The PDK used here is IHP SG13G2 with a modified .lib file: the timing, capacitance and power values were changed, while the .lef, .gds and wire RC files are unchanged. All results below are for the modified .lib, and differ from what the original PDK gives.

**config.mk**
```make
export PLATFORM = ihp-sg13g2
export DESIGN_NAME = sync_fifo
export DESIGN_NICKNAME = d
export VERILOG_FILES = /design/src/rtl/fifo_pkg.sv /design/src/rtl/sync_fifo_ram.sv /design/src/rtl/sync_fifo.sv
export SDC_FILE = /design/constraint.sdc
export NUM_CORES = 1
export LEC_CHECK = 0
export BUFFER_PORTS_ARGS = -buffer_cell sg13g2_buf_2
export CORE_ASPECT_RATIO = 0.75
export CORE_MARGIN = 20
export CORE_UTILIZATION = 35
export DETAILED_ROUTE_END_ITERATION = 12
export HOLD_SLACK_MARGIN = 0.1
export LIB_FILES = /design/modified/sg13g2_stdcell_typ_1p20V_25C.lib
export PLACE_DENSITY = 0.53
export SLEW_MARGIN = 20
export SYNTH_ARGS = -nofsm -noshare
export SYNTH_HDL_FRONTEND = slang
export SYNTH_SLANG_ARGS = --single-unit
```
**constraint.sdc**
```tcl
create_clock -name clk -period 3.13 [get_ports clk]
set_clock_uncertainty 0.05 [all_clocks]
set_input_delay 0.4695 -clock clk [delete_from_list [all_inputs] [get_ports clk]]
set_output_delay 0.4695 -clock clk [all_outputs]
set_load 0.005 [all_outputs]
```
**src/rtl/fifo_pkg.sv**
```systemverilog
// fifo_pkg: read-mode constants and default threshold helpers for sync_fifo
package fifo_pkg;
  localparam int FIFO_STD  = 0;
  localparam int FIFO_FWFT = 1;
  function automatic int af_default(input int addr);
    return (1 << addr) - 4;
  endfunction
  function automatic int ae_default();
    return 4;
  endfunction
endpackage

```
**src/rtl/sync_fifo_ram.sv**
```systemverilog
// sync_fifo_ram: simple dual-port RAM, one write port, one registered read port with enable
module sync_fifo_ram #(
  parameter int DW = 8,
  parameter int AW = 6
) (
  input  logic          clk,
  input  logic          rst,
  input  logic          we,
  input  logic [AW-1:0] waddr,
  input  logic [DW-1:0] wdata,
  input  logic          re,
  input  logic [AW-1:0] raddr,
  output logic [DW-1:0] rdata
);
  logic [DW-1:0] mem [2**AW];
  logic [DW-1:0] rdata_q, rdata_d;
  always_comb rdata_d = re ? mem[raddr] : rdata_q;
  always_ff @(posedge clk) if (we) mem[waddr] <= wdata;
  always_ff @(posedge clk) rdata_q <= rst ? '0 : rdata_d;
  assign rdata = rdata_q;
endmodule

```
**src/rtl/sync_fifo.sv**
```systemverilog
// sync_fifo: single-clock FIFO with count, thresholds, sticky errors and optional FWFT output
module sync_fifo import fifo_pkg::*; #(
  parameter int DATA_WIDTH = 8,
  parameter int ADDR       = 6,
  parameter int FWFT       = FIFO_STD,
  parameter int AF_LEVEL   = af_default(ADDR),
  parameter int AE_LEVEL   = ae_default()
) (
  input  logic                  clk,
  input  logic                  rst,
  input  logic                  wr_en,
  input  logic [DATA_WIDTH-1:0] wdata,
  output logic                  full,
  output logic                  almost_full,
  output logic                  overflow,
  input  logic                  rd_en,
  output logic [DATA_WIDTH-1:0] rdata,
  output logic                  rd_valid,
  output logic                  empty,
  output logic                  almost_empty,
  output logic                  underflow,
  output logic [ADDR:0]         count
);
  localparam bit FW = FWFT == FIFO_FWFT;
  localparam logic [ADDR:0] MSB = {1'b1, {ADDR{1'b0}}};
  localparam logic [ADDR:0] AF = AF_LEVEL[ADDR:0];
  localparam logic [ADDR:0] AE = AE_LEVEL[ADDR:0];
  logic [ADDR:0] wr_ptr_q, wr_ptr_d, rd_ptr_q, rd_ptr_d, count_q, count_d;
  logic full_q, full_d, af_q, af_d, empty_q, empty_d, ae_q, ae_d;
  logic ovf_q, ovf_d, unf_q, unf_d, valid_q, valid_d, byp_q, byp_d;
  logic [DATA_WIDTH-1:0] byp_data_q, byp_data_d, ram_rdata;
  logic wr_acc, rd_acc, load, bypass, ram_re;
  logic [ADDR-1:0] ram_raddr;
  always_comb begin
    wr_acc     = wr_en && !full_q;
    rd_acc     = rd_en && !empty_q;
    wr_ptr_d   = wr_ptr_q + (ADDR+1)'(wr_acc);
    rd_ptr_d   = rd_ptr_q + (ADDR+1)'(rd_acc);
    count_d    = wr_ptr_d - rd_ptr_d;
    full_d     = (wr_ptr_d ^ rd_ptr_d) == MSB;
    empty_d    = count_d == '0;
    af_d       = count_d >= AF;
    ae_d       = count_d <= AE;
    ovf_d      = ovf_q || (wr_en && full_q);
    unf_d      = unf_q || (rd_en && empty_q);
    // FWFT refills the head register on a pop, or on a write into an empty FIFO;
    // a head that is being written this very cycle bypasses the RAM
    load       = FW && (rd_acc || (empty_q && wr_acc));
    bypass     = load && wr_acc && rd_ptr_d == wr_ptr_q;
    ram_re     = FW ? load && !bypass : rd_acc;
    ram_raddr  = FW ? rd_ptr_d[ADDR-1:0] : rd_ptr_q[ADDR-1:0];
    byp_d      = load ? bypass : byp_q;
    byp_data_d = bypass ? wdata : byp_data_q;
    valid_d    = FW ? !empty_d : rd_acc;
  end
  always_ff @(posedge clk) begin
    if (rst) begin
      wr_ptr_q   <= '0;
      rd_ptr_q   <= '0;
      count_q    <= '0;
      full_q     <= 1'b0;
      af_q       <= 1'b0;
      empty_q    <= 1'b1;
      ae_q       <= 1'b1;
      ovf_q      <= 1'b0;
      unf_q      <= 1'b0;
      valid_q    <= 1'b0;
      byp_q      <= 1'b0;
      byp_data_q <= '0;
    end else begin
      wr_ptr_q   <= wr_ptr_d;
      rd_ptr_q   <= rd_ptr_d;
      count_q    <= count_d;
      full_q     <= full_d;
      af_q       <= af_d;
      empty_q    <= empty_d;
      ae_q       <= ae_d;
      ovf_q      <= ovf_d;
      unf_q      <= unf_d;
      valid_q    <= valid_d;
      byp_q      <= byp_d;
      byp_data_q <= byp_data_d;
    end
  end
  sync_fifo_ram #(.DW(DATA_WIDTH), .AW(ADDR)) u_ram (
    .clk   (clk),
    .rst   (rst),
    .we    (wr_acc),
    .waddr (wr_ptr_q[ADDR-1:0]),
    .wdata (wdata),
    .re    (ram_re),
    .raddr (ram_raddr),
    .rdata (ram_rdata)
  );
  assign rdata        = byp_q ? byp_data_q : ram_rdata;
  assign rd_valid     = valid_q;
  assign full         = full_q;
  assign almost_full  = af_q;
  assign empty        = empty_q;
  assign almost_empty = ae_q;
  assign overflow     = ovf_q;
  assign underflow    = unf_q;
  assign count        = count_q;
endmodule
```
**ihp-sg13g2_excerpts/config.mk**
```make
# Some lines of ihp-sg13g2/config.mk
# The design's config.mk overrides what is set with ?=.
export DONT_USE_CELLS += \
sg13g2_lgcp_1 \
sg13g2_sighold \
sg13g2_slgcp_1 \
sg13g2_dfrbp_2
export IO_PLACER_V ?= Metal2
export IO_PLACER_H ?= Metal3
export MIN_ROUTING_LAYER    ?= Metal2
export MAX_ROUTING_LAYER    ?= Metal5
```
**ihp-sg13g2_excerpts/tech.lef**
```lef
# Some lines of ihp-sg13g2/lef/sg13g2_tech.lef
LAYER Metal2
  TYPE ROUTING ;
  DIRECTION VERTICAL ;
  PITCH 0.48 ;
  WIDTH 0.20 ;
END Metal2
LAYER Metal3
  TYPE ROUTING ;
  DIRECTION HORIZONTAL ;
  PITCH 0.42 ;
  WIDTH 0.20 ;
END Metal3
LAYER Metal4
  TYPE ROUTING ;
  DIRECTION VERTICAL ;
  PITCH 0.48 ;
  WIDTH 0.20 ;
END Metal4
LAYER Metal5
  TYPE ROUTING ;
  DIRECTION HORIZONTAL ;
  PITCH 0.42 ;
  WIDTH 0.20 ;
END Metal5
# Some lines of ihp-sg13g2/lef/sg13g2_stdcell.lef
SITE CoreSite
  CLASS CORE ;
  SIZE 0.48 BY 3.78 ;
END CoreSite
```
**ihp-sg13g2_excerpts/setRC.tcl**
```tcl
# Some lines of ihp-sg13g2/setRC.tcl
# kohm/um and pF/um, for estimates until the routed wires are extracted.
set_layer_rc -layer Metal2 -resistance 2.53519E-03 -capacitance 1.69121E-04
set_layer_rc -layer Metal3 -resistance 1.54329E-03 -capacitance 1.82832E-04
set_layer_rc -layer Metal4 -resistance 6.31424E-04 -capacitance 1.66454E-04
set_layer_rc -layer Metal5 -resistance 6.84051E-04 -capacitance 8.57431E-05
set_wire_rc -signal -resistance 2.07259E-03 -capacitance 1.73072E-04
set_wire_rc -clock -resistance 2.48603E-03 -capacitance 1.44812E-04
```
**ihp-sg13g2_excerpts/modified/cells.lib**
```liberty
/* Modified .lib (not the original IHP SG13G2 values) */
/* An excerpt, not the whole library; the values are the modified ones that the flow read. It holds,
   for a selection of cell families, the type with the most total area after synthesis (run 1). It
   also covers part of the worst setup path after layout (run 1). Some of that path's arcs have
   their delay table, with only the index points near the path's slews and loads. Where several
   tables fit an arc's edges, the slowest sets its delay; tables that set no delay on this path are
   left out. Further tables are examples, with their first few index points only. Everything else is
   left out. */
/* /design/modified/sg13g2_stdcell_typ_1p20V_25C.lib (modified) */
library (sg13g2_stdcell_typ_1p20V_25C) {
  delay_model : table_lookup;
  capacitive_load_unit (1,pf);
  leakage_power_unit : "1pW";
  time_unit : "1ns";
  voltage_unit : "1V";
  nom_voltage : 1.2;
  power_lut_template (POWER_7x7ds1) {
    variable_1 : input_transition_time;
    variable_2 : total_output_net_capacitance;
  }
  lu_table_template (TIMING_DELAY_7x7ds1) {
    variable_1 : input_net_transition;
    variable_2 : total_output_net_capacitance;
  }
  power_lut_template (passive_POWER_7x1ds1) {
    variable_1 : input_transition_time;
  }
  cell (sg13g2_a21o_1) {
    area : 12.7008;
    pin (X) {
      direction : "output";
      function : "((A1*A2)+B1)";
      timing () {
        related_pin : "A1";
        timing_sense : positive_unate;
        timing_type : combinational;
        when : "!B1";
        cell_rise (TIMING_DELAY_7x7ds1) {
          index_1 ("0.0966, 0.174, 0.3294");
          index_2 ("0.001, 0.0234");
          values ( \
            "0.092148, 0.148093", \
            "0.112233, 0.169065", \
            "0.141817, 0.199729" \
          );
        }
      }
    }
    pin (A1) {
      direction : "input";
      capacitance : 0.0026904;
      rise_capacitance : 0.00268288;
      fall_capacitance : 0.00269794;
    }
    pin (A2) {
      direction : "input";
      capacitance : 0.00277927;
      rise_capacitance : 0.00282288;
      fall_capacitance : 0.00273565;
    }
    pin (B1) {
      direction : "input";
      capacitance : 0.00260531;
      rise_capacitance : 0.002669;
      fall_capacitance : 0.00254164;
    }
  }
  cell (sg13g2_a21oi_1) {
    area : 9.072;
    cell_leakage_power : 114.477;
    pin (Y) {
      direction : "output";
      function : "!((A1*A2)+B1)";
    }
    pin (A1) {
      direction : "input";
      capacitance : 0.00298378;
      rise_capacitance : 0.00295606;
      fall_capacitance : 0.0030115;
    }
    pin (A2) {
      direction : "input";
      capacitance : 0.003019;
      rise_capacitance : 0.00306486;
      fall_capacitance : 0.00297313;
    }
    pin (B1) {
      direction : "input";
      capacitance : 0.00284951;
      rise_capacitance : 0.00291931;
      fall_capacitance : 0.00277971;
    }
  }
  cell (sg13g2_and3_1) {
    area : 12.7008;
    cell_leakage_power : 112.93;
    pin (X) {
      direction : "output";
      function : "(A*B*C)";
      timing () {
        related_pin : "A";
        timing_sense : positive_unate;
        timing_type : combinational;
        cell_rise (TIMING_DELAY_7x7ds1) {
          index_1 ("0.0186, 0.0966");
          index_2 ("0.001, 0.0234");
          values ( \
            "0.0872034, 0.160543", \
            "0.118049, 0.191883" \
          );
        }
      }
    }
    pin (A) {
      direction : "input";
      capacitance : 0.00337251;
      rise_capacitance : 0.00336304;
      fall_capacitance : 0.00338196;
    }
    pin (B) {
      direction : "input";
      capacitance : 0.00334417;
      rise_capacitance : 0.00340018;
      fall_capacitance : 0.00328815;
    }
    pin (C) {
      direction : "input";
      capacitance : 0.0033549;
      rise_capacitance : 0.00342689;
      fall_capacitance : 0.00328291;
    }
  }
  cell (sg13g2_buf_1) {
    area : 7.2576;
    cell_leakage_power : 84.9441;
    pin (X) {
      direction : "output";
      function : "A";
      internal_power () {
        related_pin : "A";
        rise_power (POWER_7x7ds1) {
          index_1 ("0.0186, 0.0966");
          index_2 ("0.001, 0.0234");
          values ( \
            "0.00577156, 0.00618566", \
            "0.00549748, 0.0058369" \
          );
        }
      }
    }
    pin (A) {
      direction : "input";
      capacitance : 0.00215022;
      rise_capacitance : 0.00217809;
      fall_capacitance : 0.00212235;
    }
  }
  cell (sg13g2_buf_2) {
    area : 9.072;
    pin (X) {
      direction : "output";
      function : "A";
      timing () {
        related_pin : "A";
        timing_sense : positive_unate;
        timing_type : combinational;
        cell_rise (TIMING_DELAY_7x7ds1) {
          index_1 ("0.0186, 0.0966");
          index_2 ("0.001, 0.0468, 0.078");
          values ( \
            "0.0386871, 0.0870794, 0.117277", \
            "0.0645208, 0.113659, 0.143824" \
          );
        }
      }
    }
    pin (A) {
      direction : "input";
      capacitance : 0.0024883;
      rise_capacitance : 0.00252985;
      fall_capacitance : 0.00244674;
    }
  }
  cell (sg13g2_dfrbpq_1) {
    area : 48.9888;
    cell_leakage_power : 495.201;
    pin (Q) {
      direction : "output";
      function : "IQ";
      timing () {
        related_pin : "CLK";
        timing_sense : non_unate;
        timing_type : rising_edge;
        cell_rise (TIMING_DELAY_7x7ds1) {
          index_1 ("0.0186, 0.0966");
          index_2 ("0.001, 0.0234");
          values ( \
            "0.143807, 0.203832", \
            "0.178372, 0.238926" \
          );
        }
      }
    }
    pin (CLK) {
      direction : "input";
      capacitance : 0.00368367;
      rise_capacitance : 0.00394924;
      fall_capacitance : 0.00337385;
      internal_power () {
        rise_power (passive_POWER_7x1ds1) {
          index_1 ("0.0186, 0.0966");
          values ( \
            "0.00950025, 0.00916803" \
          );
        }
      }
    }
    pin (D) {
      direction : "input";
      capacitance : 0.00188809;
      rise_capacitance : 0.00187467;
      fall_capacitance : 0.00190153;
    }
    pin (RESET_B) {
      direction : "input";
      capacitance : 0.00676526;
      rise_capacitance : 0.00677846;
      fall_capacitance : 0.00675425;
    }
    ff (IQ,IQN) {
      clear : "RESET_B'";
      clocked_on : "CLK";
      next_state : "D";
    }
  }
  cell (sg13g2_inv_1) {
    area : 5.4432;
    cell_leakage_power : 29.6115;
    pin (Y) {
      direction : "output";
      function : "!(A)";
      timing () {
        related_pin : "A";
        timing_sense : negative_unate;
        timing_type : combinational;
        cell_rise (TIMING_DELAY_7x7ds1) {
          index_1 ("0.0186, 0.0966");
          index_2 ("0.001, 0.0234, 0.039");
          values ( \
            "0.0170687, 0.0704644, 0.106354", \
            "0.0330617, 0.105725, 0.143044" \
          );
        }
      }
    }
    pin (A) {
      direction : "input";
      capacitance : 0.00298215;
      rise_capacitance : 0.00303597;
      fall_capacitance : 0.00292834;
    }
  }
  cell (sg13g2_mux2_1) {
    area : 18.144;
    cell_leakage_power : 214.315;
    pin (X) {
      direction : "output";
      function : "(!S*A0)+(S*A1)";
      timing () {
        related_pin : "S";
        timing_sense : positive_unate;
        timing_type : combinational;
        when : "(!A0 * A1)";
        cell_fall (TIMING_DELAY_7x7ds1) {
          index_1 ("0.0966, 0.174");
          index_2 ("0.001, 0.0234, 0.039");
          values ( \
            "0.117912, 0.174097, 0.205083", \
            "0.136585, 0.193913, 0.225075" \
          );
        }
      }
      internal_power () {
        related_pin : "S";
        rise_power (POWER_7x7ds1) {
          index_1 ("0.0186, 0.0966");
          index_2 ("0.001, 0.0234, 0.039");
          values ( \
            "0.0116183, 0.0121054, 0.0121406", \
            "0.0115014, 0.0119638, 0.0120386" \
          );
        }
      }
    }
    pin (A0) {
      direction : "input";
      capacitance : 0.00325324;
      rise_capacitance : 0.00330292;
      fall_capacitance : 0.00320355;
    }
    pin (A1) {
      direction : "input";
      capacitance : 0.00337499;
      rise_capacitance : 0.00342447;
      fall_capacitance : 0.00332551;
    }
    pin (S) {
      direction : "input";
      capacitance : 0.00590886;
      rise_capacitance : 0.00596301;
      fall_capacitance : 0.00585472;
    }
  }
  cell (sg13g2_nand2_1) {
    area : 7.2576;
    cell_leakage_power : 43.0602;
    pin (Y) {
      direction : "output";
      function : "!(A*B)";
    }
    pin (A) {
      direction : "input";
      capacitance : 0.0034054;
      rise_capacitance : 0.00345462;
      fall_capacitance : 0.00335618;
    }
    pin (B) {
      direction : "input";
      capacitance : 0.00351418;
      rise_capacitance : 0.00365332;
      fall_capacitance : 0.00337504;
    }
  }
  cell (sg13g2_nand3_1) {
    area : 9.072;
    pin (Y) {
      direction : "output";
      function : "!(A*B*C)";
      timing () {
        related_pin : "C";
        timing_sense : negative_unate;
        timing_type : combinational;
        cell_fall (TIMING_DELAY_7x7ds1) {
          index_1 ("0.0186, 0.0966, 0.174");
          index_2 ("0.0234, 0.039");
          values ( \
            "0.211764, 0.313987", \
            "0.246139, 0.34891", \
            "0.275201, 0.379326" \
          );
        }
      }
    }
    pin (A) {
      direction : "input";
      capacitance : 0.00339813;
      rise_capacitance : 0.00344057;
      fall_capacitance : 0.00335568;
    }
    pin (B) {
      direction : "input";
      capacitance : 0.0035512;
      rise_capacitance : 0.00367559;
      fall_capacitance : 0.0034268;
    }
    pin (C) {
      direction : "input";
      capacitance : 0.00351542;
      rise_capacitance : 0.00365829;
      fall_capacitance : 0.00337255;
    }
  }
  cell (sg13g2_nor2_1) {
    area : 7.2576;
    cell_leakage_power : 43.1202;
    pin (Y) {
      direction : "output";
      function : "!(A+B)";
      timing () {
        related_pin : "B";
        timing_sense : negative_unate;
        timing_type : combinational;
        cell_rise (TIMING_DELAY_7x7ds1) {
          index_1 ("0.0966, 0.174, 0.3294");
          index_2 ("0.001, 0.0234");
          values ( \
            "0.0600678, 0.209284", \
            "0.0727944, 0.243542", \
            "0.0901627, 0.303712" \
          );
        }
      }
    }
    pin (A) {
      direction : "input";
      capacitance : 0.0031319;
      rise_capacitance : 0.00310255;
      fall_capacitance : 0.00316126;
    }
    pin (B) {
      direction : "input";
      capacitance : 0.00300663;
      rise_capacitance : 0.00308255;
      fall_capacitance : 0.0029307;
    }
  }
  cell (sg13g2_o21ai_1) {
    area : 9.072;
    cell_leakage_power : 111.443;
    pin (Y) {
      direction : "output";
      function : "!((A1+A2)*B1)";
      timing () {
        related_pin : "A2";
        timing_sense : negative_unate;
        timing_type : combinational;
        cell_rise (TIMING_DELAY_7x7ds1) {
          index_1 ("0.0186, 0.0966");
          index_2 ("0.001, 0.0234");
          values ( \
            "0.0502961, 0.186073", \
            "0.0755918, 0.216713" \
          );
        }
      }
    }
    pin (A1) {
      direction : "input";
      capacitance : 0.00397843;
      rise_capacitance : 0.00408773;
      fall_capacitance : 0.00386913;
    }
    pin (A2) {
      direction : "input";
      capacitance : 0.00394191;
      rise_capacitance : 0.0041625;
      fall_capacitance : 0.00372132;
    }
    pin (B1) {
      direction : "input";
      capacitance : 0.00378736;
      rise_capacitance : 0.00389355;
      fall_capacitance : 0.00368118;
    }
  }
  cell (sg13g2_or2_1) {
    area : 9.072;
    cell_leakage_power : 111.448;
    pin (X) {
      direction : "output";
      function : "(A+B)";
    }
    pin (A) {
      direction : "input";
      capacitance : 0.00234531;
      rise_capacitance : 0.00233634;
      fall_capacitance : 0.00235428;
    }
    pin (B) {
      direction : "input";
      capacitance : 0.00218226;
      rise_capacitance : 0.00223151;
      fall_capacitance : 0.00213301;
    }
  }
  cell (sg13g2_or4_1) {
    area : 14.5152;
    pin (X) {
      direction : "output";
      function : "(A+B+C+D)";
      timing () {
        related_pin : "D";
        timing_sense : positive_unate;
        timing_type : combinational;
        cell_fall (TIMING_DELAY_7x7ds1) {
          index_1 ("0.0186, 0.0966");
          index_2 ("0.001, 0.0234, 0.039");
          values ( \
            "0.174489, 0.282024, 0.333975", \
            "0.206554, 0.314528, 0.366008" \
          );
        }
      }
    }
    pin (A) {
      direction : "input";
      capacitance : 0.00245846;
      rise_capacitance : 0.00247097;
      fall_capacitance : 0.00244595;
    }
    pin (B) {
      direction : "input";
      capacitance : 0.00237229;
      rise_capacitance : 0.00240564;
      fall_capacitance : 0.00233896;
    }
    pin (C) {
      direction : "input";
      capacitance : 0.00234117;
      rise_capacitance : 0.0023896;
      fall_capacitance : 0.00229275;
    }
    pin (D) {
      direction : "input";
      capacitance : 0.00226318;
      rise_capacitance : 0.00236224;
      fall_capacitance : 0.00216411;
    }
  }
  cell (sg13g2_tiehi) {
    area : 7.2576;
    cell_leakage_power : 49.9368;
    pin (L_HI) {
      direction : "output";
      function : "1";
    }
  }
  cell (sg13g2_xnor2_1) {
    area : 14.5152;
    cell_leakage_power : 95.4358;
    pin (Y) {
      direction : "output";
      function : "!(A^B)";
      timing () {
        related_pin : "A";
        timing_sense : non_unate;
        timing_type : combinational;
        cell_rise (TIMING_DELAY_7x7ds1) {
          index_1 ("0.0186, 0.0966, 0.174");
          index_2 ("0.001, 0.0234");
          values ( \
            "0.0402531, 0.137947", \
            "0.060634, 0.161751", \
            "0.0732949, 0.182312" \
          );
        }
      }
    }
    pin (A) {
      direction : "input";
      capacitance : 0.0062964;
      rise_capacitance : 0.00633358;
      fall_capacitance : 0.00625923;
    }
    pin (B) {
      direction : "input";
      capacitance : 0.00569891;
      rise_capacitance : 0.00572276;
      fall_capacitance : 0.00567505;
    }
  }
}
```
(results with the modified .lib)
Word level (Yosys, flattened, before mapping)
Memory sizes are Yosys's and may differ from the RTL's. A register that Yosys moved wholly into a read port is not among the register bits. Cells that the tools add are included.

Flip-flop bits (word level): 28. Logic and storage cells: 29. RAM bits: 512. Bits of input ports: 12. Output and inout bits: 22. Memories kept: 1.

Memories: u_ram.mem (depth 64, width 8, read ports 1, clocked after memory_dff 1, wr ports 1, RTL line sync_fifo_ram.sv:15) `logic [DW-1:0] mem [2**AW];`.

Equal/unequal tests: 1. Add/subtract/negate cells: 3. Bitwise operators: 1. Reduce and logical (&&, ||, !) cells: 9. $lt $le $gt $ge: 2. Mux-type cells: 2.

Operator list (count): 7-bit by 1-bit adder with 7-bit output (2); 7-bit equality test (second input constant) (1); 7-bit by 6-bit >= comparator with 1-bit output (second input constant) (1); 7-bit by 3-bit <= comparator with 1-bit output (second input constant) (1); 7-bit logical NOT (1); 7-bit subtractor (1); 7-bit bitwise XOR (1); 1-bit logical AND (4); 1-bit logical NOT (2); 1-bit logical OR (2); 1-bit 2-to-1 mux (2).

Logic depth before layout (Yosys ltp)
Gate-level depths: netlist (run 1).

Depth after elaboration: 5. Gate-level depth with buffers: 15. Depth with buffers taken out: 10.

Cells and area by module
A second synthesis (run 1) with hierarchy kept.

Cells, all modules: 1869. Area, all modules: 48209.3 um2.

Modules (own cells, without submodules): sync_fifo_ram (cells each 1669, sequential area each 25474.2 um2, times used 1, area an instance 45086.8 um2); sync_fifo (cells each 200, sequential area each 1371.7 um2, times used 1, area an instance 3122.5 um2).

Least setup slack after synthesis (run 1)
OpenSTA, ideal clock, no wires.

Path type: input to register. Start point: input port rd_en. End point: register ae_q (netlist: almost_empty). Path slack: 1.195 ns. Buffers on the path: 5. Required time: 2.974 ns. Setup time: 0.106 ns. Cell stages on the path: 15. Arrival: 1.779 ns. Path through: buf_8 nor2b_2 buf_2 and3_1 buf_2 nand2_1 xor2_1 buf_2 nand4_1 nand4_1 or4_1 buf_4 mux2_1 o21ai_1 a21o_1.

Longest elaborated chain between the ends: 4.

RTL lines: start, declared (RTL line sync_fifo.sv:16) `input logic rd_en,`; 1-bit logical AND (RTL line sync_fifo.sv:36) `rd_acc = rd_en && !empty_q;`; 7-bit by 1-bit adder with 7-bit output (RTL line sync_fifo.sv:38) `rd_ptr_d = rd_ptr_q + (ADDR+1)'(rd_acc);`; 7-bit subtractor (RTL line sync_fifo.sv:39) `count_d = wr_ptr_d - rd_ptr_d;`; 7-bit by 3-bit <= comparator with 1-bit output (RTL line sync_fifo.sv:43) `ae_d = count_d <= AE;`; end signal, assigned (RTL line sync_fifo.sv:64) `ae_q <= 1'b1;`; end signal, assigned (RTL line sync_fifo.sv:77) `ae_q <= ae_d;`; end, declared (RTL line sync_fifo.sv:29) `logic full_q, full_d, af_q, af_d, empty_q, empty_d, ae_q, ae_d;`.

No other way between the ends. A chain may end at the register's enable or synchronous reset.

Worst setup path in the final report (run 1)
Start point: input port wr_en. End point: register empty_q (netlist: empty).

Longest elaborated chain between the ends: 4.

RTL lines: start, declared (RTL line sync_fifo.sv:11) `input logic wr_en,`; 1-bit logical AND (RTL line sync_fifo.sv:35) `wr_acc = wr_en && !full_q;`; 7-bit by 1-bit adder with 7-bit output (RTL line sync_fifo.sv:37) `wr_ptr_d = wr_ptr_q + (ADDR+1)'(wr_acc);`; 7-bit subtractor (RTL line sync_fifo.sv:39); 7-bit logical NOT (RTL line sync_fifo.sv:41) `empty_d = count_d == '0;`; end signal, assigned (RTL line sync_fifo.sv:76) `empty_q <= empty_d;`; end, declared (RTL line sync_fifo.sv:29).

No other way between the ends.

Cells and area after synthesis (run 1), for the excerpt's cell types
Instances and area: dfrbpq_1 (count 548, total area 26845.9 um2); mux2_1 (count 516, total area 9362.3 um2); buf_1 (count 180, total area 1306.4 um2); nor2_1 (count 87, total area 631.4 um2); nand2_1 (count 44, total area 319.3 um2); xnor2_1 (count 21, total area 304.8 um2); a21oi_1 (count 20, total area 181.4 um2); nand3_1 (count 14, total area 127.0 um2); o21ai_1 (count 14, total area 127.0 um2); buf_2 (count 13, total area 117.9 um2); a21o_1 (count 3, total area 38.1 um2); inv_1 (count 5, total area 27.2 um2); and3_1 (count 2, total area 25.4 um2); or2_1 (count 2, total area 18.1 um2); or4_1 (count 1, total area 14.5 um2); tiehi (count 1, total area 7.3 um2); other types (20) (count 236, total area 7148.6 um2); total (count 1707, total area 46602.7 um2).

Slew, load and delay along the final worst setup path (run 1)
With extracted wires. A load is pins plus wire; the timer also models wire resistance, so a delay can differ from the table's value at that load.

Path type: input to register. Arrival at the input port: 0.4695 ns.

Arc by arc: buf_2 (arc A -> X, transitions rise -> rise, wire delay to the input 0.0000 ns, input transition 0.0001 ns, fanout 2, output load 0.0072 pF, arc delay 0.0391 ns, arrival at the output 0.5086 ns); nor2b_2 (arc B_N -> Y, transitions rise -> rise, wire delay to the input 0.0001 ns, input transition 0.0176 ns, fanout 4, output load 0.0238 pF, arc delay 0.1493 ns, arrival at the output 0.6580 ns); nand3_1 (arc C -> Y, transitions rise -> fall, wire delay to the input 0.0008 ns, input transition 0.1188 ns, fanout 6, output load 0.0277 pF, arc delay 0.2823 ns, arrival at the output 0.9411 ns); nor2_1 (arc B -> Y, transitions fall -> rise, wire delay to the input 0.0007 ns, input transition 0.2766 ns, fanout 2, output load 0.0073 pF, arc delay 0.1399 ns, arrival at the output 1.0817 ns); nand2_1 (arc B -> Y, transitions rise -> fall, wire delay to the input 0.0001 ns, input transition 0.1176 ns, fanout 8, output load 0.0438 pF, arc delay 0.2839 ns, arrival at the output 1.3656 ns); nand3_1 (arc B -> Y, transitions fall -> rise, wire delay to the input 0.0007 ns, input transition 0.2804 ns, fanout 1, output load 0.0080 pF, arc delay 0.1368 ns, arrival at the output 1.5031 ns); nand4_1 (arc D -> Y, transitions rise -> fall, wire delay to the input 0.0001 ns, input transition 0.1033 ns, fanout 1, output load 0.0038 pF, arc delay 0.1466 ns, arrival at the output 1.6498 ns); or4_1 (arc D -> X, transitions fall -> fall, wire delay to the input 0.0000 ns, input transition 0.0961 ns, fanout 4, output load 0.0252 pF, arc delay 0.3199 ns, arrival at the output 1.9698 ns); mux2_1 (arc S -> X, transitions fall -> fall, wire delay to the input 0.0004 ns, input transition 0.1352 ns, fanout 1, output load 0.0046 pF, arc delay 0.1362 ns, arrival at the output 2.1064 ns); o21ai_1 (arc A2 -> Y, transitions fall -> rise, wire delay to the input 0.0000 ns, input transition 0.0353 ns, fanout 2, output load 0.0100 pF, arc delay 0.1109 ns, arrival at the output 2.2174 ns); a21o_1 (arc A1 -> X, transitions rise -> rise, wire delay to the input 0.0001 ns, input transition 0.1151 ns, fanout 1, output load 0.0056 pF, arc delay 0.1085 ns, arrival at the output 2.3260 ns).

Arrival: 2.3261 ns. Required time: 3.1885 ns. Path slack: 0.8624 ns.

(results with the modified .lib)
==> results of run 1 <==
metal layers:
layer | global-route usage | wire length, um | vias to the layer above
Metal1 | - | - | 7673
Metal2 | 0.1480 | 42680 | 6624
Metal3 | 0.1399 | 48790 | 95
Metal4 | 0 | 440 | 0
Metal5 | 0 | 0 | -
placed cells by master, fill, tap and decap left out, types with 3 or more instances in the layout:
master / Yosys / final
a221oi_1: 5 / 5
xnor2_1: 21 / 21
tiehi: 1 / 548
nor2_1: 87 / 87
xor2_1: 10 / 10
buf_1: 180 / 216
a21oi_1: 20 / 20
mux4_1: 165 / 165
nand4_1: 7 / 7
a22oi_1: 4 / 4
buf_2: 13 / 36
nor2b_1: 9 / 9
mux2_1: 516 / 516
buf_16: 1 / 98
dfrbpq_1: 548 / 548
a21o_1: 3 / 3
nand2b_1: 13 / 13
o21ai_1: 14 / 14
nand3_1: 14 / 14
nand3b_1: 3 / 3
inv_1: 5 / 5
nor3_1: 4 / 4
nand2_1: 44 / 44
synthesized netlist by cell type, drive strengths merged, types with 11 or more instances:
master / instances / area share
nor2b: 11 / 0.0023
nand2: 45 / 0.0071
dfrbpq: 548 / 0.58
nor2: 89 / 0.014
o21ai: 14 / 0.0027
mux2: 516 / 0.20
buf: 198 / 0.033
xnor2: 21 / 0.0065
mux4: 165 / 0.13
nand2b: 13 / 0.0025
nand3: 14 / 0.0027
a21oi: 20 / 0.0039
state kept, by name, indices dropped and copies added (netlist names), 7 cells and up:
register,cells
count,7
wr_ptr_q,7
u_ram.mem,512
u_ram.rdata,8
rd_ptr_q,7
kinds of logic after synthesis:
group	count (synthesis)	share of synthesized area
other cells	1	0.0001557
mux	681	0.3358
flops	548	0.5761
buf+inv	203	0.03356
simple gates	197	0.03485
compound gates	46	0.009925
xor+xnor	31	0.009655
metrics by stage:
stage / power (mW) / std cells / setup WS, ns
floorplan: 9.479 / 2254 / 1.195
global placement: 9.809 / 2309 / 0.7094
detailed placement: 9.814 / 2309 / 0.6904
CTS: 16.88 / 2407 / 0.9723
global route: 17.25 / 2407 / 0.7903
finish: 16.80 / 2407 / 0.8625
worst paths after layout:
check | from | endpoint | cells past startpoint
setup / recovery | wr_en | empty$_SDFF_PP1_ | 11
hold / removal | underflow$_SDFF_PP0_ | underflow$_SDFF_PP0_ | 2
setup reg to reg | full$_SDFF_PP0_ | empty$_SDFF_PP1_ | 10
hold reg to reg | underflow$_SDFF_PP0_ | underflow$_SDFF_PP0_ | 2
worst max-delay path: stages:
cell and delay, ns:
buf_2 0.04, nor2b_2 0.15, nand3_1 0.28, nor2_1 0.14, nand2_1 0.28, nand3_1 0.14, nand4_1 0.15, or4_1 0.32
mux2_1 0.14, o21ai_1 0.11, a21o_1 0.11
power by group:
part / switching [mW] / total [mW] / internal, mW
clock: 2.43 / 7.04 / 4.61
combinational: 0.607 / 1.22 / 0.615
sequential: 0.0900 / 8.54 / 8.45
total: 3.12 / 16.8 / 13.7
layout make-up:
cell class	instances	share of cell area
Multi-Input combinational cell	955	0.3283
Sequential cell	548	0.4847
Clock buffer	98	0.08025
Tie cell	548	0.07180
Timing Repair Buffer	253	0.03446
Inverter	5	0.0004914
==> flow_summary.ini, run 1 <==
[logic_synthesis]
syn_avg_cell_area_sq_um = 27.30
ys_seq_area_frac = 0.5761
ys.flop_type = dfrbpq_1
netlist_area_sq_um = 46600
syn_inst = 1707
ys_seq_elements = 548
ys_warn_count = 1
synth_cell_types = 36

[clocking]
hold_buffers = 0
cts_tree = built
cts_buffers = 86
clock_sinks = 548
htreeDepth = 4
ctsResizeCount = 0
path_clk_slew_ns = 0.02
postCtsSetupBuffers = 0
cts-root-buf = buf_16
clk_latency_ns = 0.22
ctsLongestPathBuffers = 3

[finish]
seqCellArea_sq_um = 26850
area_delta_synth_final_pct = 18.86
nNetsFinal = 2409
multi_input_area_sq_um = 18190
antennaDiodeCount = 0
drive_above_1_share = 0.05899
fillerInstances = 7416
utilization = 0.4245
post-route-cell-area_sq_um = 55390

[timing]
drv_fanout = 1
maxSlewViolCount = 0
max_freq_ghz = 0.4410
holdWs_ns = 0.2076
period_needed_ns = 2.268
min_period_over_period = 0.7245
hold_violations = 0
slew_headroom = 0.7310
setup_tns_ns = 0
worst_slew_pin_slew_ns = 0.6746
rsz0062_at_grt = false
setup_viol_count_final = 0

[run_status]
violations = max-fanout violations
status = finished with violations

[global_route]
gr-usage-all-layers = 0.07200
first_global_vias = 16149
grt-ovfl-total = 0
antenna_found_initial = 0
grt_max_degree = 17
grt_pass1_wl_um = 133300

[job]
drv_cap = 0

[die]
coreArea_sq_um = 130500
rows = 82
design.die.area_sq_um = 164200
ios = 34
chipWidth_um = 461.4
n_tap_cell = 0
initial_core_util = 0.3572
chipHeight_um = 356.0

[detailed_routing]
vias_per_cell = 5.979
drtAntennaViolNets = 0
num_vias = 14392
routed_wl_um = 91910
drc = 0
wl_per_cell_um = 38.19
drt_iter0_drc = 421
drtPass1Iterations = 4

[power]
ir_worst_vdd_v = 0.003344
cellPowerDensity_nw_per_um2 = 303.3
leakage_nw = 4343

[critical_path]
critPathMaxFanout = 8
path_class = input pin to flop
start_kind = input pin
r2r_setup_slack_ns = 1.02
cp-end-kind = flop
arrival_ns = 2.33
crit_required_ns = 3.19

[min_path]
hp-class = flop to flop

[placed_design]
place_area_sq_um = 50940
io_buffers = 33
gp_congestion = 0.4784
dp_hpwl_um = 68720
Note: power is estimated with default switching activity, not from simulation.
==> inputs of run 2 (changes only) <==
clock period = 2.1 ns   (was 3.13 ns; I/O delays follow)
(results with the modified .lib)
==> flow_summary.ini, run 2 (same netlist as run 1, synthesis figures left out) <==
[run_status]
status = finished with violations
violations = max-fanout violations

[finish]
fin_cells = 2438
area_delta_synth_final_pct = 19.77
final_cell_mix = dfrbpq_1 (548), tiehi (548), mux2_1 (516), buf_1 (194), mux4_1 (165)
nNetsFinal = 2440
drive_above_1_share = 0.07957
largest_reg_flops = 512
post-route-cell-area_sq_um = 55810
antennaDiodeCount = 0
utilization = 0.4278
largest-register = u_ram.mem

[detailed_routing]
drtPass1Iterations = 5
drtAntennaViolNets = 0
drt_iter0_drc = 558
num_vias = 14635
vias_per_cell = 6.003
drc = 0
wl_per_cell_um = 38.31
routed_wl_um = 93400

[critical_path]
path_class = flop to flop
cp_slowest_cell = or4_1
arrival_ns = 1.96
cpMostUsedCell = o21ai_1
crit_path_cell_trace = nor2b_2, and3_1, xor2_1, buf_1, o21ai_1, o21ai_1, a22oi_1, or4_1, mux2_1, o21ai_1, a21o_1
start_kind = flop
cp_slowest_stage_delay_ns = 0.35
cp-end-kind = flop
crit_required_ns = 2.16
critPathMaxFanout = 7

[global_route]
antenna_found_initial = 1
grt_max_degree = 17
grt-ovfl-total = 0
grt_pass1_wl_um = 136700
gr-usage-all-layers = 0.07375
first_global_vias = 16649

[clocking]
clk_latency_ns = 0.21
cts-root-buf = buf_16
cts_buffers = 86
clock_sinks = 548
htreeDepth = 4
ctsLongestPathBuffers = 3
cts_tree = built
path_clk_slew_ns = 0.02

[timing]
rsz0062_at_grt = false
worst_slew_pin_slew_ns = 0.4076
period_needed_ns = 1.904
drv_fanout = 1
hold_violations = 0
layout_setup_ws_ns = 0.1956
maxSlewViolCount = 0
min_period_over_period = 0.9068
slew_headroom = 0.8375
max_freq_ghz = 0.5251
setup_tns_ns = 0
setup_viol_count_final = 0

[job]
drv_cap = 0

[die]
ios = 34
initial_core_util = 0.3572
chipHeight_um = 356.0
rows = 82
design.die.area_sq_um = 164200
n_tap_cell = 0
chipWidth_um = 461.4
coreArea_sq_um = 130500

[placed_design]
io_buffers = 33
place_area_sq_um = 51350
pre_cts_ws_ns = 0.01518
gp_congestion = 0.4789
dp_cells = 2339
dp_hpwl_um = 69880

[power]
ir_worst_vdd_v = 0.006454
leakage_nw = 4332
cellPowerDensity_nw_per_um2 = 449.4

[min_path]
hp-class = flop to flop
## run 2: changes by cell type in the layout (fill, tap and decap cells not counted), sizes merged
cell,delta
dlygate4sd3,+1
buf,+30
## run 2: final timing paths
path                                              to  slack, ns                 start  depth (start not counted)
worst max-delay path                empty$_SDFF_PP1_       0.20      empty$_SDFF_PP1_                         11
worst min-delay path            underflow$_SDFF_PP0_       0.20  underflow$_SDFF_PP0_                          2
worst max register to register      empty$_SDFF_PP1_       0.20      empty$_SDFF_PP1_                         11
worst min register to register  underflow$_SDFF_PP0_       0.20  underflow$_SDFF_PP0_                          2
## run 2: layout make-up
cell class,count,area (sq um)
clock buffer,98,4445
multi-input combinational,955,18190
fill,7367,74670
inverter,5,27.22
tie,548,3977
timing repair buffer,284,2333
sequential,548,26850
## run 2: per-layer routing
metal | global-route usage | routed length (um) | vias up
Metal5 | 0 | 134 | -
Metal4 | 0.0003557 | 917 | 2
Metal3 | 0.1456 | 49990 | 116
Metal2 | 0.1484 | 42360 | 6795
Metal1 | - | - | 7722
## run 2: through the flow
step                      hold slack [ns]  total power [mW]
after detailed placement           0.2012             14.65
after global routing               0.1367             25.75
after global placement             0.1968             14.64
final                              0.2050             25.08
after CTS                          0.1370             25.18
after floorplan                    0.1940             14.13
## run 2: power breakdown
group          internal, mW  switching [mW]  total (mW)
clock                  6.87            3.63        10.5
combinational         0.931           0.906        1.84
sequential             12.6           0.141        12.7
total                  20.4            4.68        25.1
## run 2: worst max-delay path: cells and delay by family, from the launching register on
kind	cells	cell delay [ns]
and+or+nand+nor	3	0.65
muxes	1	0.13
xor gates and xnor gates	1	0.24
buffers and inverters	1	0.09
DFF	1	0.19
AOI/OAI and AO/OA	5	0.43
## run 2: timing repair
action                    CTS  global route
hold endpoints to repair    1             0
setup buffers               0             0
hold buffers                1             0
resized for setup           0             0
==> inputs of run 3 (changes only) <==
GPL_TIMING_DRIVEN = 0   (was not set)
PLACE_DENSITY = 0.55   (was 0.53)
clock period = 1.5 ns   (was 2.1 ns; I/O delays follow)
(results with the modified .lib)
==> flow_summary.ini, run 3 (same netlist as run 1, synthesis figures left out) <==
[finish]
antennaDiodeCount = 0
utilization = 0.4478
post-route-cell-area_sq_um = 58430
fin_cells = 2585
final_cell_mix = tiehi (548), dfrbpq_1 (544), mux2_1 (516), buf_1 (238), mux4_1 (165)
final_common_cell = tiehi
largest_reg_flops = 512
fillerInstances = 7193
largest-register = u_ram.mem
drive_above_1_share = 0.1315
area_delta_synth_final_pct = 25.38
nNetsFinal = 2587

[die]
initial_core_util = 0.3572
ios = 34
n_tap_cell = 0
rows = 82
chipWidth_um = 461.4
coreArea_sq_um = 130500
design.die.area_sq_um = 164200
chipHeight_um = 356.0

[detailed_routing]
wl_metal2_um = 53440
vias_per_cell = 6.113
drtAntennaViolNets = 0
top_layer_used = Metal5
routed_wl_um = 116900
dr_wl_metal4_um = 1779
drt_iter0_drc = 633
wl_per_cell_um = 45.21
num_vias = 15803
wl_metal3_um = 61660
drtPass1Iterations = 4
drc = 0

[placed_design]
dp_hpwl_um = 89320
io_buffers = 23
dp_cells = 2386
pre_cts_ws_ns = -0.9782
gp_congestion = 0.4788
place_area_sq_um = 51600

[critical_path]
arrival_ns = 1.80
cpMostUsedCell = buf_4
crit_required_ns = 1.55
cp_slowest_cell = or4_1
reg2reg_from = empty$_SDFF_PP1_
path_class = flop to flop
cp_slowest_stage_delay_ns = 0.21
start_kind = flop
crit_path_cell_trace = buf_4, nand3b_1, buf_2, xnor2_1, buf_1, nand3_1, a221oi_1, a221oi_1, buf_2, and4_1, or4_1, buf_4, buf_4, xor2_1, nand3b_1, a21oi_2
cp-startpoint = empty$_SDFF_PP1_
critPathMaxFanout = 4
cp-end-kind = flop

[min_path]
hold_start = wdata[1]
hp-class = input pin to flop

[clocking]
clock_sinks = 548
cts_buffers = 86
cts_tree = built
path_clk_slew_ns = 0.02
ctsLongestPathBuffers = 3
htreeDepth = 4
clk_latency_ns = 0.22
cts-root-buf = buf_16

[global_route]
grt-ovfl-total = 0
grt_pass1_wl_um = 160200
first_global_vias = 16969
grt_max_degree = 17
gr-usage-all-layers = 0.09088
antenna_found_initial = 1

[timing]
hold_violations = 0
period_needed_ns = 1.755
setup_viol_count_final = 11
maxSlewViolCount = 0
rsz0062_at_grt = true
slew_headroom = 0.8320
worst_slew_pin_slew_ns = 0.4213
max_freq_ghz = 0.5698
layout_setup_ws_ns = -0.2551
drv_fanout = 1
min_period_over_period = 1.170

[run_status]
violations = max-fanout violations, negative setup slack
status = finished with violations

[power]
leakage_nw = 4242
ir_worst_vdd_v = 0.01046
cellPowerDensity_nw_per_um2 = 612.7
total_power_mw = 35.80

[job]
drv_cap = 0
==> run 3: cell types whose count changed in the layout (fill, tap and decap cells not counted), sizes merged <==
cell,before,now
buf,381,526
dlygate4sd3,1,3
==> run 3: worst max-delay path: cells and delay by family (launching register included) <==
kind                   cells  cell delay, ns
XOR/XNOR                   2            0.17
AND/OR/NAND/NOR            5            0.61
buffers and inverters      6            0.38
AO/OA/AOI/OAI              3            0.25
flip-flops                 1            0.17
==> run 3: per-layer routing <==
metal   GRT usage  up-vias
Metal5          0        -
Metal4  0.0001525        2
Metal3     0.1755      229
Metal2     0.1880     7530
Metal1          -     8042
==> run 3: worst paths after layout <==
check	endpoint	slack (ns)	depth (start not counted)
setup reg to reg	almost_full$_SDFF_PP0_	-0.26	16
hold / removal	u_ram.mem[23][1]$_DFFE_PP_	0.18	2
setup / recovery	almost_full$_SDFF_PP0_	-0.26	16
hold reg to reg	underflow$_SDFF_PP0_	0.21	2
==> run 3: layout make-up <==
cell class / count / area (sq um) / share of cell area
Multi-Input combinational cell: 955 / 18360 / 0.3142
Timing Repair Buffer: 238 / 2774 / 0.04748
Inverter: 5 / 32.66 / 0.0005589
Tie cell: 548 / 3977 / 0.06807
Buffer: 193 / 1987 / 0.03400
Sequential cell: 548 / 26850 / 0.4596
Clock buffer: 98 / 4445 / 0.07608
==> run 3: power by group <==
group / total, mW / internal, mW / switching, mW
combinational: 3.21 / 1.64 / 1.56
clock: 14.8 / 9.62 / 5.16
sequential: 17.8 / 17.6 / 0.176
==> run 3: timing repair <==
item	in CTS	in global routing
setup buffers	69	46
endpoints found under the setup margin	491	348
endpoints found under the hold margin	3	0
gates resized for setup	194	112
pin swaps	36	26
hold buffers	3	0
==> run 3: per-stage QoR <==
step	hold slack (ns)	setup TNS (ns)
final	0.1850	-1.326
after global routing	0.1360	-2.537
after global placement	0.1960	-65.45
after floorplan	0.1940	-0.7654
after detailed placement	0.2073	-126.96
after CTS	0.1311	-4.290
